[config.mk]
export PLATFORM = asap7
export DESIGN_NAME = ble_link_supervisor
export DESIGN_NICKNAME = d
export VERILOG_FILES = /design/src/rtl/ble_link_supervisor.sv
export SDC_FILE = /design/constraint.sdc
export NUM_CORES = 1
export LEC_CHECK = 0
export ABC_AREA = 1
export BUFFER_PORTS_ARGS = -buffer_cell BUFx2_ASAP7_75t_R
export CAP_MARGIN = 25
export CORE_MARGIN = 1.2
export CORE_UTILIZATION = 45
export CORNER = BC
export CTS_CLUSTER_SIZE = 16
export DETAILED_ROUTE_END_ITERATION = 12
export PLACE_DENSITY_LB_ADDON = 0.25
export RECOVER_POWER = 100
export SETUP_SLACK_MARGIN = 40.0
export SLEW_MARGIN = 25
export SYNTH_ARGS = -nofsm -noshare
export SYNTH_HDL_FRONTEND = slang
export SYNTH_SLANG_ARGS = --single-unit
export TNS_END_PERCENT = 30
[constraint.sdc]
# times in ps, capacitances in fF
create_clock -name clk -period 965 [get_ports clk]
set_clock_uncertainty 10 [all_clocks]
set_input_delay 48.25 -clock clk [delete_from_list [all_inputs] [get_ports clk]]
set_output_delay 48.25 -clock clk [all_outputs]
set_load 2 [all_outputs]
[src/rtl/ble_link_supervisor.sv]
// Link supervisor between the BLE vector parser and the balance/PID loop:
// arming FSM, link-loss watchdog, setpoint ramping and sample-aligned gain commit.
module ble_link_supervisor #(
    parameter int unsigned CLK_FREQ   = 100_000_000,
    parameter int unsigned TIMEOUT_MS = 500,
    parameter int unsigned RAMP_DIV   = 100_000,
    parameter int unsigned RAMP_STEP  = 1,
    parameter int unsigned MAX_GAIN   = 200,
    parameter logic [7:0]  ARM_CODE   = 8'hA5
) (
    input  logic        clk,
    input  logic        rst_n,
    input  logic        vector_valid,
    input  logic [7:0]  initialize_mpu_motor,
    input  logic [7:0]  initialize_mpu,
    input  logic [7:0]  ble_set_pitch,
    input  logic [7:0]  ble_set_yaw,
    input  logic [7:0]  ble_pitch_kP,
    input  logic [7:0]  ble_pitch_kI,
    input  logic [7:0]  ble_pitch_kD,
    input  logic [7:0]  ble_yaw_kP,
    input  logic [7:0]  ble_yaw_kI,
    input  logic [7:0]  ble_yaw_kD,
    input  logic        ctrl_sample,
    output logic [7:0]  set_pitch,
    output logic [7:0]  set_yaw,
    output logic [7:0]  pitch_kP,
    output logic [7:0]  pitch_kI,
    output logic [7:0]  pitch_kD,
    output logic [7:0]  yaw_kP,
    output logic [7:0]  yaw_kI,
    output logic [7:0]  yaw_kD,
    output logic        gains_updated,
    output logic        mpu_init_pulse,
    output logic        motor_en,
    output logic [1:0]  link_state,
    output logic        failsafe,
    output logic [15:0] frame_count
);

    localparam int unsigned   TIMEOUT_CYCLES = (CLK_FREQ / 1000) * TIMEOUT_MS;
    localparam logic [31:0]   TO_LIMIT       = 32'(TIMEOUT_CYCLES);
    localparam logic [31:0]   TO_LAST        = 32'(TIMEOUT_CYCLES - 1);
    localparam logic [31:0]   DIV_LAST       = 32'(RAMP_DIV - 1);
    localparam logic signed [8:0] STEP       = 9'(RAMP_STEP);
    localparam logic [7:0]    GAIN_MAX       = 8'(MAX_GAIN);

    typedef enum logic [1:0] {
        ST_NO_LINK  = 2'd0,
        ST_DISARMED = 2'd1,
        ST_ARMED    = 2'd2,
        ST_FAILSAFE = 2'd3
    } state_t;

    state_t          r_state;
    logic            r_motor_en;
    logic            r_failsafe;
    logic [31:0]     r_wd_cnt;
    logic [31:0]     r_div;
    logic [7:0]      r_prev_arm;
    logic [7:0]      r_prev_mpu;
    logic            r_mpu_pulse;
    logic [15:0]     r_frame_count;
    logic [7:0]      r_tgt_pitch;
    logic [7:0]      r_tgt_yaw;
    logic [7:0]      r_set_pitch;
    logic [7:0]      r_set_yaw;
    logic [5:0][7:0] r_shadow;
    logic [5:0][7:0] r_gain;
    logic            r_gains_upd;

    logic            w_timeout;
    logic            w_tick;
    logic            w_arm_req;
    logic [5:0][7:0] w_frame_gains;

    assign w_timeout     = !vector_valid && (r_wd_cnt == TO_LAST);
    assign w_tick        = (r_div == DIV_LAST);
    assign w_arm_req     = (initialize_mpu_motor == ARM_CODE);
    assign w_frame_gains = {ble_yaw_kD, ble_yaw_kI, ble_yaw_kP,
                            ble_pitch_kD, ble_pitch_kI, ble_pitch_kP};

    function automatic logic [7:0] f_sat(input logic [7:0] v);
        f_sat = (v > GAIN_MAX) ? GAIN_MAX : v;
    endfunction

    // One ramp step toward the target, computed 9-bit signed so extremes never wrap.
    function automatic logic [7:0] f_ramp(input logic [7:0] cur, input logic [7:0] tgt);
        logic signed [8:0] cur_s;
        logic signed [8:0] diff;
        cur_s = $signed({cur[7], cur});
        diff  = $signed({tgt[7], tgt}) - cur_s;
        if (diff > STEP)
            f_ramp = 8'(cur_s + STEP);
        else if (diff < -STEP)
            f_ramp = 8'(cur_s - STEP);
        else
            f_ramp = tgt;
    endfunction

    // Link/arm state machine with registered motor_en and failsafe.
    always_ff @(posedge clk or negedge rst_n) begin
        if (!rst_n) begin
            r_state    <= ST_NO_LINK;
            r_motor_en <= 1'b0;
            r_failsafe <= 1'b0;
        end else begin
            unique case (r_state)
                ST_NO_LINK: begin
                    if (vector_valid) r_state <= ST_DISARMED;
                end
                ST_DISARMED: begin
                    if (vector_valid) begin
                        if (w_arm_req && (r_prev_arm != ARM_CODE)) begin
                            r_state    <= ST_ARMED;
                            r_motor_en <= 1'b1;
                        end
                    end else if (w_timeout) begin
                        r_state <= ST_NO_LINK;
                    end
                end
                ST_ARMED: begin
                    if (vector_valid) begin
                        if (!w_arm_req) begin
                            r_state    <= ST_DISARMED;
                            r_motor_en <= 1'b0;
                        end
                    end else if (w_timeout) begin
                        r_state    <= ST_FAILSAFE;
                        r_motor_en <= 1'b0;
                        r_failsafe <= 1'b1;
                    end
                end
                ST_FAILSAFE: begin
                    if (vector_valid && !w_arm_req) begin
                        r_state    <= ST_DISARMED;
                        r_failsafe <= 1'b0;
                    end
                end
            endcase
        end
    end

    // Watchdog saturates at the limit so the timeout fires only once per silence.
    always_ff @(posedge clk or negedge rst_n) begin
        if (!rst_n)
            r_wd_cnt <= 32'd0;
        else if (vector_valid)
            r_wd_cnt <= 32'd0;
        else if (r_wd_cnt != TO_LIMIT)
            r_wd_cnt <= r_wd_cnt + 32'd1;
    end

    always_ff @(posedge clk or negedge rst_n) begin
        if (!rst_n) begin
            r_frame_count <= 16'd0;
            r_prev_arm    <= 8'd0;
            r_prev_mpu    <= 8'd0;
            r_mpu_pulse   <= 1'b0;
            r_shadow      <= '0;
            r_tgt_pitch   <= 8'd0;
            r_tgt_yaw     <= 8'd0;
        end else begin
            r_mpu_pulse <= vector_valid && (initialize_mpu != 8'd0) && (r_prev_mpu == 8'd0);
            if (vector_valid) begin
                r_frame_count <= r_frame_count + 16'd1;
                r_prev_arm    <= initialize_mpu_motor;
                r_prev_mpu    <= initialize_mpu;
                for (int i = 0; i < 6; i++)
                    r_shadow[i] <= f_sat(w_frame_gains[i]);
            end
            // Targets stay zero in failsafe; a timeout only ever enters NO_LINK or FAILSAFE.
            if (vector_valid && (r_state != ST_FAILSAFE)) begin
                r_tgt_pitch <= ble_set_pitch;
                r_tgt_yaw   <= ble_set_yaw;
            end else if (w_timeout) begin
                r_tgt_pitch <= 8'd0;
                r_tgt_yaw   <= 8'd0;
            end
        end
    end

    // Commit all six gains atomically; a coincident frame lands next sample.
    always_ff @(posedge clk or negedge rst_n) begin
        if (!rst_n) begin
            r_gain      <= '0;
            r_gains_upd <= 1'b0;
        end else if (ctrl_sample && (r_shadow != r_gain)) begin
            r_gain      <= r_shadow;
            r_gains_upd <= 1'b1;
        end else begin
            r_gains_upd <= 1'b0;
        end
    end

    always_ff @(posedge clk or negedge rst_n) begin
        if (!rst_n) begin
            r_div       <= 32'd0;
            r_set_pitch <= 8'd0;
            r_set_yaw   <= 8'd0;
        end else begin
            r_div <= w_tick ? 32'd0 : r_div + 32'd1;
            if (w_tick) begin
                r_set_pitch <= f_ramp(r_set_pitch, r_tgt_pitch);
                r_set_yaw   <= f_ramp(r_set_yaw, r_tgt_yaw);
            end
        end
    end

    assign set_pitch      = r_set_pitch;
    assign set_yaw        = r_set_yaw;
    assign pitch_kP       = r_gain[0];
    assign pitch_kI       = r_gain[1];
    assign pitch_kD       = r_gain[2];
    assign yaw_kP         = r_gain[3];
    assign yaw_kI         = r_gain[4];
    assign yaw_kD         = r_gain[5];
    assign gains_updated  = r_gains_upd;
    assign mpu_init_pulse = r_mpu_pulse;
    assign motor_en       = r_motor_en;
    assign link_state     = r_state;
    assign failsafe       = r_failsafe;
    assign frame_count    = r_frame_count;

endmodule

==> results of run 1 <==
[power breakdown]
part | leakage [nW] | total [mW] | switching [mW] | internal, mW
logic | 90.8 | 0.338 | 0.184 | 0.153
registers | 25.5 | 0.350 | 0.0420 | 0.308
clock network | 6.62 | 0.332 | 0.131 | 0.201
total | 123 | 1.02 | 0.357 | 0.663
[cells in the mapped netlist, types with 17 or more instances]
cell type and number:
OAI21x1 38, AND3x1 73, AOI21x1 127, AND2x2 27, NAND3x1 28, DFFASRHQNx1 230
NOR2x1 177, INVx1 207, BUFx2 44, OR4x1 17, XOR2x2 85, XNOR2x2 38
NAND2x1 85, AO21x1 92, OAI22x1 18
[kinds of logic (layout without fill, tap and decap cells)]
family                   count (synthesis)  after routing
AO/OA/AOI/OAI                          298            298
XOR/XNOR                               129            129
adder cells (fa/ha/maj)                  8              8
buffers and inverters                  281            674
flip-flops                             230            230
other                                    1            230
AND/OR/NAND/NOR                        469            469
[stage by stage]
stage                     hold WS [ps]  setup WS (ps)  cells  utilization  instance area [um2]
after floorplan                   21.3            578   1645            -                  213
after detailed placement          27.7            536   1918        0.505                  225
after global routing             0.871            509   2194        0.558                  249
after global placement            26.9            544   1918        0.505                  225
final                             6.07            525   2194        0.558                  249
after CTS                        0.197            531   2184        0.558                  249
[metal layers]
layer	vias to the layer above	global-route usage
M1	5506	-
M2	7982	0.209
M3	654	0.183
M4	128	0.0259
M5	2	0.0191
M6	0	0
M7	-	0
[worst register-to-register path: stages, from the launching register on]
cell	delay [ps]
DFFASRHQNx1	54
INVx1	35
NOR2x2	16
NOR2x1	12
AOI21x1	17
AOI21x1	16
OA21x2	20
AO21x1	18
FAx1	63
NAND3x1	24
NOR2x1	14
NAND3x1	15
NOR2x1	10
NAND2x1	9
OAI21x1	45
OAI21x1	24
NOR2x1	11
AOI21x1	10
[flip-flops by register name, summed over array words and instances, names as in the netlist, 16 cells and up]
register     cells
r_wd_cnt        32
frame_count     16
r_div           32
r_shadow        48
[path summary, 6_finish.rpt]
path                                         from  slack (ps)                   endpoint  depth (start not counted)
max                        set_yaw[2]$_DFFE_PN0P_         525     set_yaw[4]$_DFFE_PN0P_                         17
min                               ble_pitch_kP[7]           6    r_shadow[5]$_DFFE_PN0P_                          5
max reg2reg                set_yaw[2]$_DFFE_PN0P_         525     set_yaw[4]$_DFFE_PN0P_                         17
min reg2reg                    r_div[0]$_DFF_PN0_          27         r_div[0]$_DFF_PN0_                          0
max in group asynchronous                   rst_n         714   set_pitch[6]$_DFFE_PN0P_                          7
min in group asynchronous                   rst_n          12  r_prev_mpu[0]$_DFFE_PN0P_                          5
[cell type report]
| cell class | instances | area [um2] |
|---|---|---|
| timing repair buffer | 401 | 29.3 |
| tie | 230 | 10.1 |
| fill | 2320 | 197 |
| sequential | 230 | 87.2 |
| inverter | 221 | 9.97 |
| tap | 156 | 4.55 |
| clock buffer | 50 | 7.68 |
| multi-input combinational | 904 | 100 |
| clock inverter | 2 | 0.146 |
[timing repair]
item	in CTS	in global routing
resized for setup	0	0
setup buffers	0	0
hold endpoints to repair	83	30
hold buffers	214	7
==> results.cfg, run 1 <==
[status]
status = completed

[yosys]
synth.area.top_cells = DFFASRHQNx1, NOR2x1, AOI21x1, XOR2x2, INVx1
synth_top_area_frac = 0.430
synth_seq_area_share = 0.430
ys.flop_type = DFFASRHQNx1
postSynthCellCount = 1416
synthArstFlopShare = 1.00
syn_area_um2 = 203
yosysWarningCount = 1
synthAdderAreaFrac = 0.00662
ys_types = 40
synth_comb_area_leader = simple AND/OR/NAND/NOR gates
synth_compound_area_frac = 0.162
synth_area_leader_cell = DFFASRHQNx1
postSynthAreaPerCell_um2 = 0.143
yosys.area_share.simple = 0.222
ys_seq_elements = 230
synth-xor-area-share = 0.102

[clock_network]
htreeDepth = 1
cts_tree = built
clockBufferDepth = 3
clock_sinks = 230
clock_latency_ps = 76
cts_made_buffers = 29
root_buffer = BUFx4
clk_pin_slew_worst_paths_ps = 12

[setup_path]
slowest_stage = FAx1
arrival_ps = 487
crit_path_start_kind = flop
crit_required_ps = 1012
worst_path_largest_cell_delay_ps = 63
timing.critical_path.buf_inv = 1
path_cells = INVx1 -> NOR2x2 -> NOR2x1 -> AOI21x1 -> AOI21x1 -> OA21x2 -> AO21x1 -> FAx1 -> NAND3x1 -> NOR2x1 -> NAND3x1 -> NOR2x1 -> NAND2x1 -> OAI21x1 -> OAI21x1 -> NOR2x1 -> AOI21x1
cpLargestDelayFamily = compound AO/OA/AOI/OAI gates
critPathCaptureType = flop
crit_fanout = 14
critPathKind = reg2reg
cp_common_cell = NOR2x1

[drt]
num_vias = 14300
dr_wl_m3_um = 2030
route.m4.wl_um = 364
wire_per_inst_um = 1.89
m2Wirelength_um = 1620
drc = 0
routed_via_density = 6.51
ant_nets = 0
dr.pass1.iters = 4
drtIter0Drc = 272
wirelength_um = 4160

[place]
gp_congestion = 0.547
port_buffers = 169
dp_hpwl_um = 2830

[die]
start_util = 0.455
io_pins = 170
die_x_um = 23.6
fp-row-count = 78
die_area_um2 = 558
die_h_um = 23.6
core_area_um2 = 446

[grt]
grt_pass1_wl_um = 6740
grt_pass1_vias = 13700
grt.overflow.total = 0
grt_usage = 0.0894
grt_max_degree = 107

[final_layout]
antenna_cells = 0
area_growth_pct = 22.7
final_common_cell = BUFx2
drive_gt1_frac = 0.318
layout_common_cells = BUFx2, DFFASRHQNx1, TIEHIx1
finalNetCount = 2105

[timing]
max_freq_mhz = 2270
final_max_slew_viol_count = 0
fin_crit_ps = 440
tightest_slew_ps = 249
setup_viol = 0
post-route-period-util = 0.456
setup-tns-final_ps = 0
relSlewSlack = 0.222
grt_setup_unrepaired = no
finalHoldViolations = 0

[power]
irDropWorstVdd_v = 0.00233
p_leak_nw = 123
total_power_mw = 1.02
cellPowerDensity_nw_per_um2 = 4100

[min_path]
hp-class = in2reg

[run]
maxCapViolations = 0
Power figures use the tool's default switching activity.
==> run 2, diff against run 1 <==
==> constraint.sdc (replaced) <==
# times in ps, capacitances in fF
create_clock -name clk -period 371 [get_ports clk]
set_clock_uncertainty 10 [all_clocks]
set_input_delay 18.55 -clock clk [delete_from_list [all_inputs] [get_ports clk]]
set_output_delay 18.55 -clock clk [all_outputs]
set_load 2 [all_outputs]
==> results.cfg, run 2 (same netlist as run 1, synthesis figures left out) <==
[status]
status = completed

[final_layout]
drive_gt1_frac = 0.406
regMostFlops = r_shadow
finalNetCount = 2395
instances_no_fill = 2485
final_common_cell = BUFx2
antenna_cells = 0
largest_registers = r_shadow (48), r_div (32), r_wd_cnt (32)
layout_common_cells = BUFx2, DFFASRHQNx1, TIEHIx1
largest_reg_flops = 48
area_growth_pct = 34.3
n_fill_cell = 2263

[setup_path]
critPathKind = reg2reg
reg2reg_from = set_yaw[3]$_DFFE_PN0P_
critPathCaptureType = flop
arrival_ps = 406
rr_worst_depth = 21
reg2reg_to = set_yaw[2]$_DFFE_PN0P_
slowest_stage = DFFASRHQNx1
timing.critical_path.buf_inv = 5
crit_cells = 21
crit_path_start_kind = flop
path_cells = BUFx2 -> INVx6 -> NOR2x2 -> NOR2x2 -> INVx4 -> NOR2x2 -> AOI21x1 -> OA21x2 -> AO21x1 -> FAx1 -> BUFx3 -> NOR2x1 -> AND2x2 -> OAI21x1 -> NOR2x1 -> NAND2x2 -> OAI21x1 -> BUFx6f -> OAI21x1 -> NOR2x1 -> AOI21x1
reg2reg_setup_slack_ps = 17
worst_path_largest_cell_delay_ps = 43
crit_start = set_yaw[3]$_DFFE_PN0P_
endpoint = set_yaw[2]$_DFFE_PN0P_
crit_fanout = 7
crit_required_ps = 423
cpLargestDelayFamily = simple AND/OR/NAND/NOR gates

[die]
fp-row-count = 78
io_pins = 170
die_h_um = 23.6
die_x_um = 23.6
start_util = 0.455
core_area_um2 = 446
die_area_um2 = 558

[timing]
final_max_slew_viol_count = 0
post-route-period-util = 0.953
grt_setup_unrepaired = yes
setup_viol = 0
fin_crit_ps = 354
timing.hold.ws_ps = 3.22
max_freq_mhz = 2830
tightest_slew_ps = 273
finalHoldViolations = 0
relSlewSlack = 0.148

[grt]
grt_pass1_wl_um = 7330
grt_max_degree = 69
grt_usage = 0.0977
grt.overflow.total = 0
grt_pass1_vias = 15000

[power]
p_leak_nw = 140
irDropWorstVdd_v = 0.00466
total_power_mw = 2.89
cellPowerDensity_nw_per_um2 = 10600

[drt]
m2Wirelength_um = 1710
dr.pass1.iters = 4
wirelength_um = 4600
route.m4.wl_um = 393
num_vias = 15800
wire_per_inst_um = 1.85
dr_wl_m3_um = 2350
ant_nets = 0
drtIter0Drc = 241
drc = 0
routed_via_density = 6.38

[place]
dp_hpwl_um = 2910
gp_congestion = 0.552
dp.cells = 1958
port_buffers = 169

[clock_network]
cts_tree = built
clock_latency_ps = 77
root_buffer = BUFx4
clockBufferDepth = 3
htreeDepth = 1
clock_sinks = 230
clk_pin_slew_worst_paths_ps = 12
cts_made_buffers = 28

[run]
maxCapViolations = 0

[min_path]
hp-class = in2reg
run 2: cell count changes in the layout (fill, tap and decap cells not counted), sizes merged:
cell | previous run | this run
INV | 223 | 222
CKINVDC | 0 | 1
BUF | 451 | 742
run 2: report_power, final:
part           switching (mW)  internal [mW]  total, mW
registers              0.0949          0.802      0.897
logic                   0.545          0.545       1.09
clock network           0.350          0.555      0.904
run 2: worst min-delay path by stage:
stage	start	endpoint	slack (ps)	cells after the start
after floorplan	rst_n	failsafe$_DFFE_PN0P_	-8	0
after global placement	ble_set_yaw[7]	r_tgt_yaw[7]$_DFFE_PN0P_	22	3
after detailed placement	ble_set_yaw[7]	r_tgt_yaw[7]$_DFFE_PN0P_	22	3
after CTS	ble_set_pitch[3]	r_tgt_pitch[3]$_DFFE_PN0P_	-12	7
after global routing	ble_set_pitch[2]	r_tgt_pitch[2]$_DFFE_PN0P_	-0.02	8
final	ble_set_pitch[2]	r_tgt_pitch[2]$_DFFE_PN0P_	3	8
run 2: routing by layer:
layer,GRT usage,part of all wire
M2,0.224,0.37
M3,0.207,0.51
M4,0.0218,0.085
M5,0.0235,0.033
M6,0,0
M7,0,0
run 2: stage by stage:
step | setup slack [ps] | util | cell area (um2) | setup TNS [ps]
detailed placement | -13.8 | 0.514 | 229 | -89.2
floorplan | -9.94 | - | 213 | -52.5
finish | 17.4 | 0.611 | 272 | 0
global placement | -5.27 | 0.514 | 229 | -28.7
global route | 5.76 | 0.611 | 272 | 0
CTS | 20.8 | 0.605 | 270 | 0
run 2: tightest hold or removal path, delay by kind of cell:
family                 cells  cell delay, ps
buffers and inverters      7              77
AO/OA/AOI/OAI              1               6
run 2: final cells by class:
cell class | count | area (um2) | area share
inverters | 221 | 10.1 | 0.0373
clock buffers | 50 | 8.00 | 0.0294
clock inverters | 2 | 0.423 | 0.00155
flip-flops and latches | 230 | 87.2 | 0.320
well taps | 156 | 4.55 | 0.0167
tie cells | 230 | 10.1 | 0.0369
multi-input cells | 904 | 100 | 0.368
repair buffers | 692 | 51.9 | 0.191
run 2: timing repair:
| action | 4_1_cts | 5_1_grt |
|---|---|---|
| resized for setup | 7 | 3 |
| hold endpoints to repair | 176 | 25 |
| pin swaps | 8 | 9 |
| endpoints found under the setup margin | 16 | 16 |
| setup buffers | 22 | 13 |
| gates cloned | 2 | 0 |
| hold buffers | 408 | 30 |
==> run 3, diff against run 2 <==
--- a/config.mk
+++ b/config.mk
@@ -5,7 +5,7 @@
 export SDC_FILE = /design/constraint.sdc
 export NUM_CORES = 1
 export LEC_CHECK = 0
-export ABC_AREA = 1
+export ABC_AREA = 0
 export BUFFER_PORTS_ARGS = -buffer_cell BUFx2_ASAP7_75t_R
 export CAP_MARGIN = 25
 export CORE_MARGIN = 1.2
==> results.cfg, run 3 <==
[status]
status = finished, violations left
violations = setup timing

[drt]
wire_per_inst_um = 1.99
wirelength_um = 4580
drtIter0Drc = 361
dr.pass1.iters = 4
routed_via_density = 6.69
ant_nets = 0
drc = 0
num_vias = 15400

[die]
die_x_um = 22.6
start_util = 0.457
die_h_um = 22.6
io_pins = 170
fp-row-count = 74
core_area_um2 = 402
die_area_um2 = 512

[clock_network]
cts_tree = built
clockBufferDepth = 3
clock_latency_ps = 79
htreeDepth = 1
clk_pin_slew_worst_paths_ps = 15
root_buffer = BUFx4
cts_made_buffers = 29
clock_sinks = 230

[final_layout]
largest_reg_flops = 48
drive_gt1_frac = 0.485
area_growth_pct = 39.3
layout_common_cells = BUFx2, DFFASRHQNx1, TIEHIx1
final_common_cell = BUFx2
seq_area_um2 = 87.2
largest_registers = r_shadow (48), r_div (32), r_wd_cnt (32)
finalNetCount = 2222
antenna_cells = 0
n_fill_cell = 1876
multi_input_area_um2 = 86.2
regMostFlops = r_shadow

[yosys]
synth_common_cells = DFFASRHQNx1, INVx1, NAND2x1
yosysMostFrequentCell = DFFASRHQNx1
synth_seq_area_share = 0.474
synth.area.top_cells = DFFASRHQNx1, XOR2x2, OA21x2, INVx1, NAND2x1
synthArstFlopShare = 1.00
synth_top_area_frac = 0.474
postSynthAreaPerCell_um2 = 0.151
synth_area_leader_cell = DFFASRHQNx1
ys.flop_type = DFFASRHQNx1
ys_types = 38
ys_seq_elements = 230
syn_area_um2 = 184
postSynthCellCount = 1216
yosysWarningCount = 1

[timing]
tightest_slew_ps = 278
final_max_slew_viol_count = 0
grt_setup_unrepaired = yes
max_freq_mhz = 2490
post-route-period-util = 1.08
setup_viol = 15
relSlewSlack = 0.130
postLayoutSetupSlackWorst_ps = -30.1
fin_crit_ps = 401
timing.hold.ws_ps = 2.89
finalHoldViolations = 0

[power]
total_power_mw = 2.40
cellPowerDensity_nw_per_um2 = 9370
p_leak_nw = 133
irDropWorstVdd_v = 0.00355

[grt]
grt_usage = 0.104
grt_pass1_vias = 14200
grt_pass1_wl_um = 7030
grt.overflow.total = 0
grt_max_degree = 78

[setup_path]
arrival_ps = 454
critPathCaptureType = flop
crit_required_ps = 424
slowest_stage = DFFASRHQNx1
crit_path_start_kind = flop
cpLargestDelayFamily = compound AO/OA/AOI/OAI gates
timing.critical_path.buf_inv = 3
critPathKind = reg2reg
crit_fanout = 7
path_cells = INVx1 -> AO221x1 -> OA211x2 -> OR3x1 -> MAJx2 -> MAJx2 -> FAx1 -> INVx1 -> BUFx3 -> NAND3x1 -> OR5x1 -> OA21x2 -> NOR2x1 -> AO221x1 -> OA22x2
worst_path_largest_cell_delay_ps = 44

[place]
port_buffers = 169
gp_congestion = 0.600
dp_hpwl_um = 2860

[run]
maxCapViolations = 0

[min_path]
hp-class = in2reg
## run 3: path summary, 6_finish.rpt
| kind | endpoint | cells after the start | slack (ps) | startpoint |
|---|---|---|---|---|
| hold / removal | r_shadow[27]$_DFFE_PN0P_ | 7 | 3 | ble_yaw_kP[4] |
| hold reg to reg | mpu_init_pulse$_DFF_PN0_ | 1 | 33 | r_prev_mpu[1]$_DFFE_PN0P_ |
| setup reg to reg | set_yaw[2]$_DFFE_PN0P_ | 15 | -30 | set_yaw[0]$_DFFE_PN0P_ |
| min in group asynchronous | frame_count[11]$_DFFE_PN0P_ | 8 | 11 | rst_n |
| max in group asynchronous | r_wd_cnt[26]$_DFFE_PN0P_ | 10 | 203 | rst_n |
| setup / recovery | set_yaw[2]$_DFFE_PN0P_ | 15 | -30 | set_yaw[0]$_DFFE_PN0P_ |
## run 3: where the power goes
| part | internal [mW] | leakage (nW) | switching, mW |
|---|---|---|---|
| combinational | 0.359 | 100 | 0.294 |
| sequential | 0.777 | 25.6 | 0.0757 |
| clock | 0.538 | 6.87 | 0.359 |
| total | 1.67 | 133 | 0.728 |
## run 3: tightest hold or removal path: stages
cell and delay, ps:
BUFx2 11, BUFx2 13, BUFx2 13, AOI211x1 7, OA21x2 19, AOI22x1 9
BUFx2 14
## run 3: cell families (layout without fill, tap and decap cells)
family | count (synthesis) | after routing | synth area share
AOI/OAI and AO/OA | 285 | 285 | 0.179
xor gates and xnor gates | 110 | 110 | 0.0958
adders and majority gates | 13 | 13 | 0.0109
buffers and inverters | 213 | 924 | 0.0590
DFF | 230 | 230 | 0.474
other | 1 | 230 | 0.000238
and+or+nand+nor | 364 | 364 | 0.182
## run 3: metrics by stage
stage | instances | cell area (um2) | TNS, ps | utilization | worst slack, ps
after CTS | 2223 | 251 | -161 | 0.623 | -26.1
after detailed placement | 1795 | 215 | -254 | 0.534 | -34.4
final | 2304 | 256 | -248 | 0.637 | -30.1
after global placement | 1795 | 215 | -199 | 0.534 | -29.4
after global routing | 2304 | 256 | -391 | 0.637 | -38.1
after floorplan | 1445 | 194 | -522 | - | -43.5
## run 3: area by class of cell
| class | instances | area share |
|---|---|---|
| flip-flops and latches | 230 | 0.340 |
| multi-input cells | 772 | 0.336 |
| tie cells | 230 | 0.0392 |
| clock inverters | 2 | 0.00171 |
| clock buffers | 51 | 0.0307 |
| well taps | 148 | 0.0168 |
| inverters | 161 | 0.0278 |
| repair buffers | 710 | 0.208 |
## run 3: what timing repair did
| action | 4_1_cts | 5_1_grt |
|---|---|---|
| cloned | 0 | 0 |
| setup buffers | 3 | 2 |
| hold endpoints to repair | 309 | 50 |
| pin swaps | 42 | 18 |
| setup endpoints to repair | 23 | 25 |
| hold buffers | 372 | 76 |
| gates resized for setup | 7 | 0 |
## run 3: routing by layer
metal  wire length (um)  global-route usage  vias up
M3                 2370               0.226      954
M6                    0                   0        0
M4                  474              0.0272      172
M5                  160              0.0197        0
M7                    0                   0        -
M1                    -                   -     5739
M2                 1570               0.232     8538
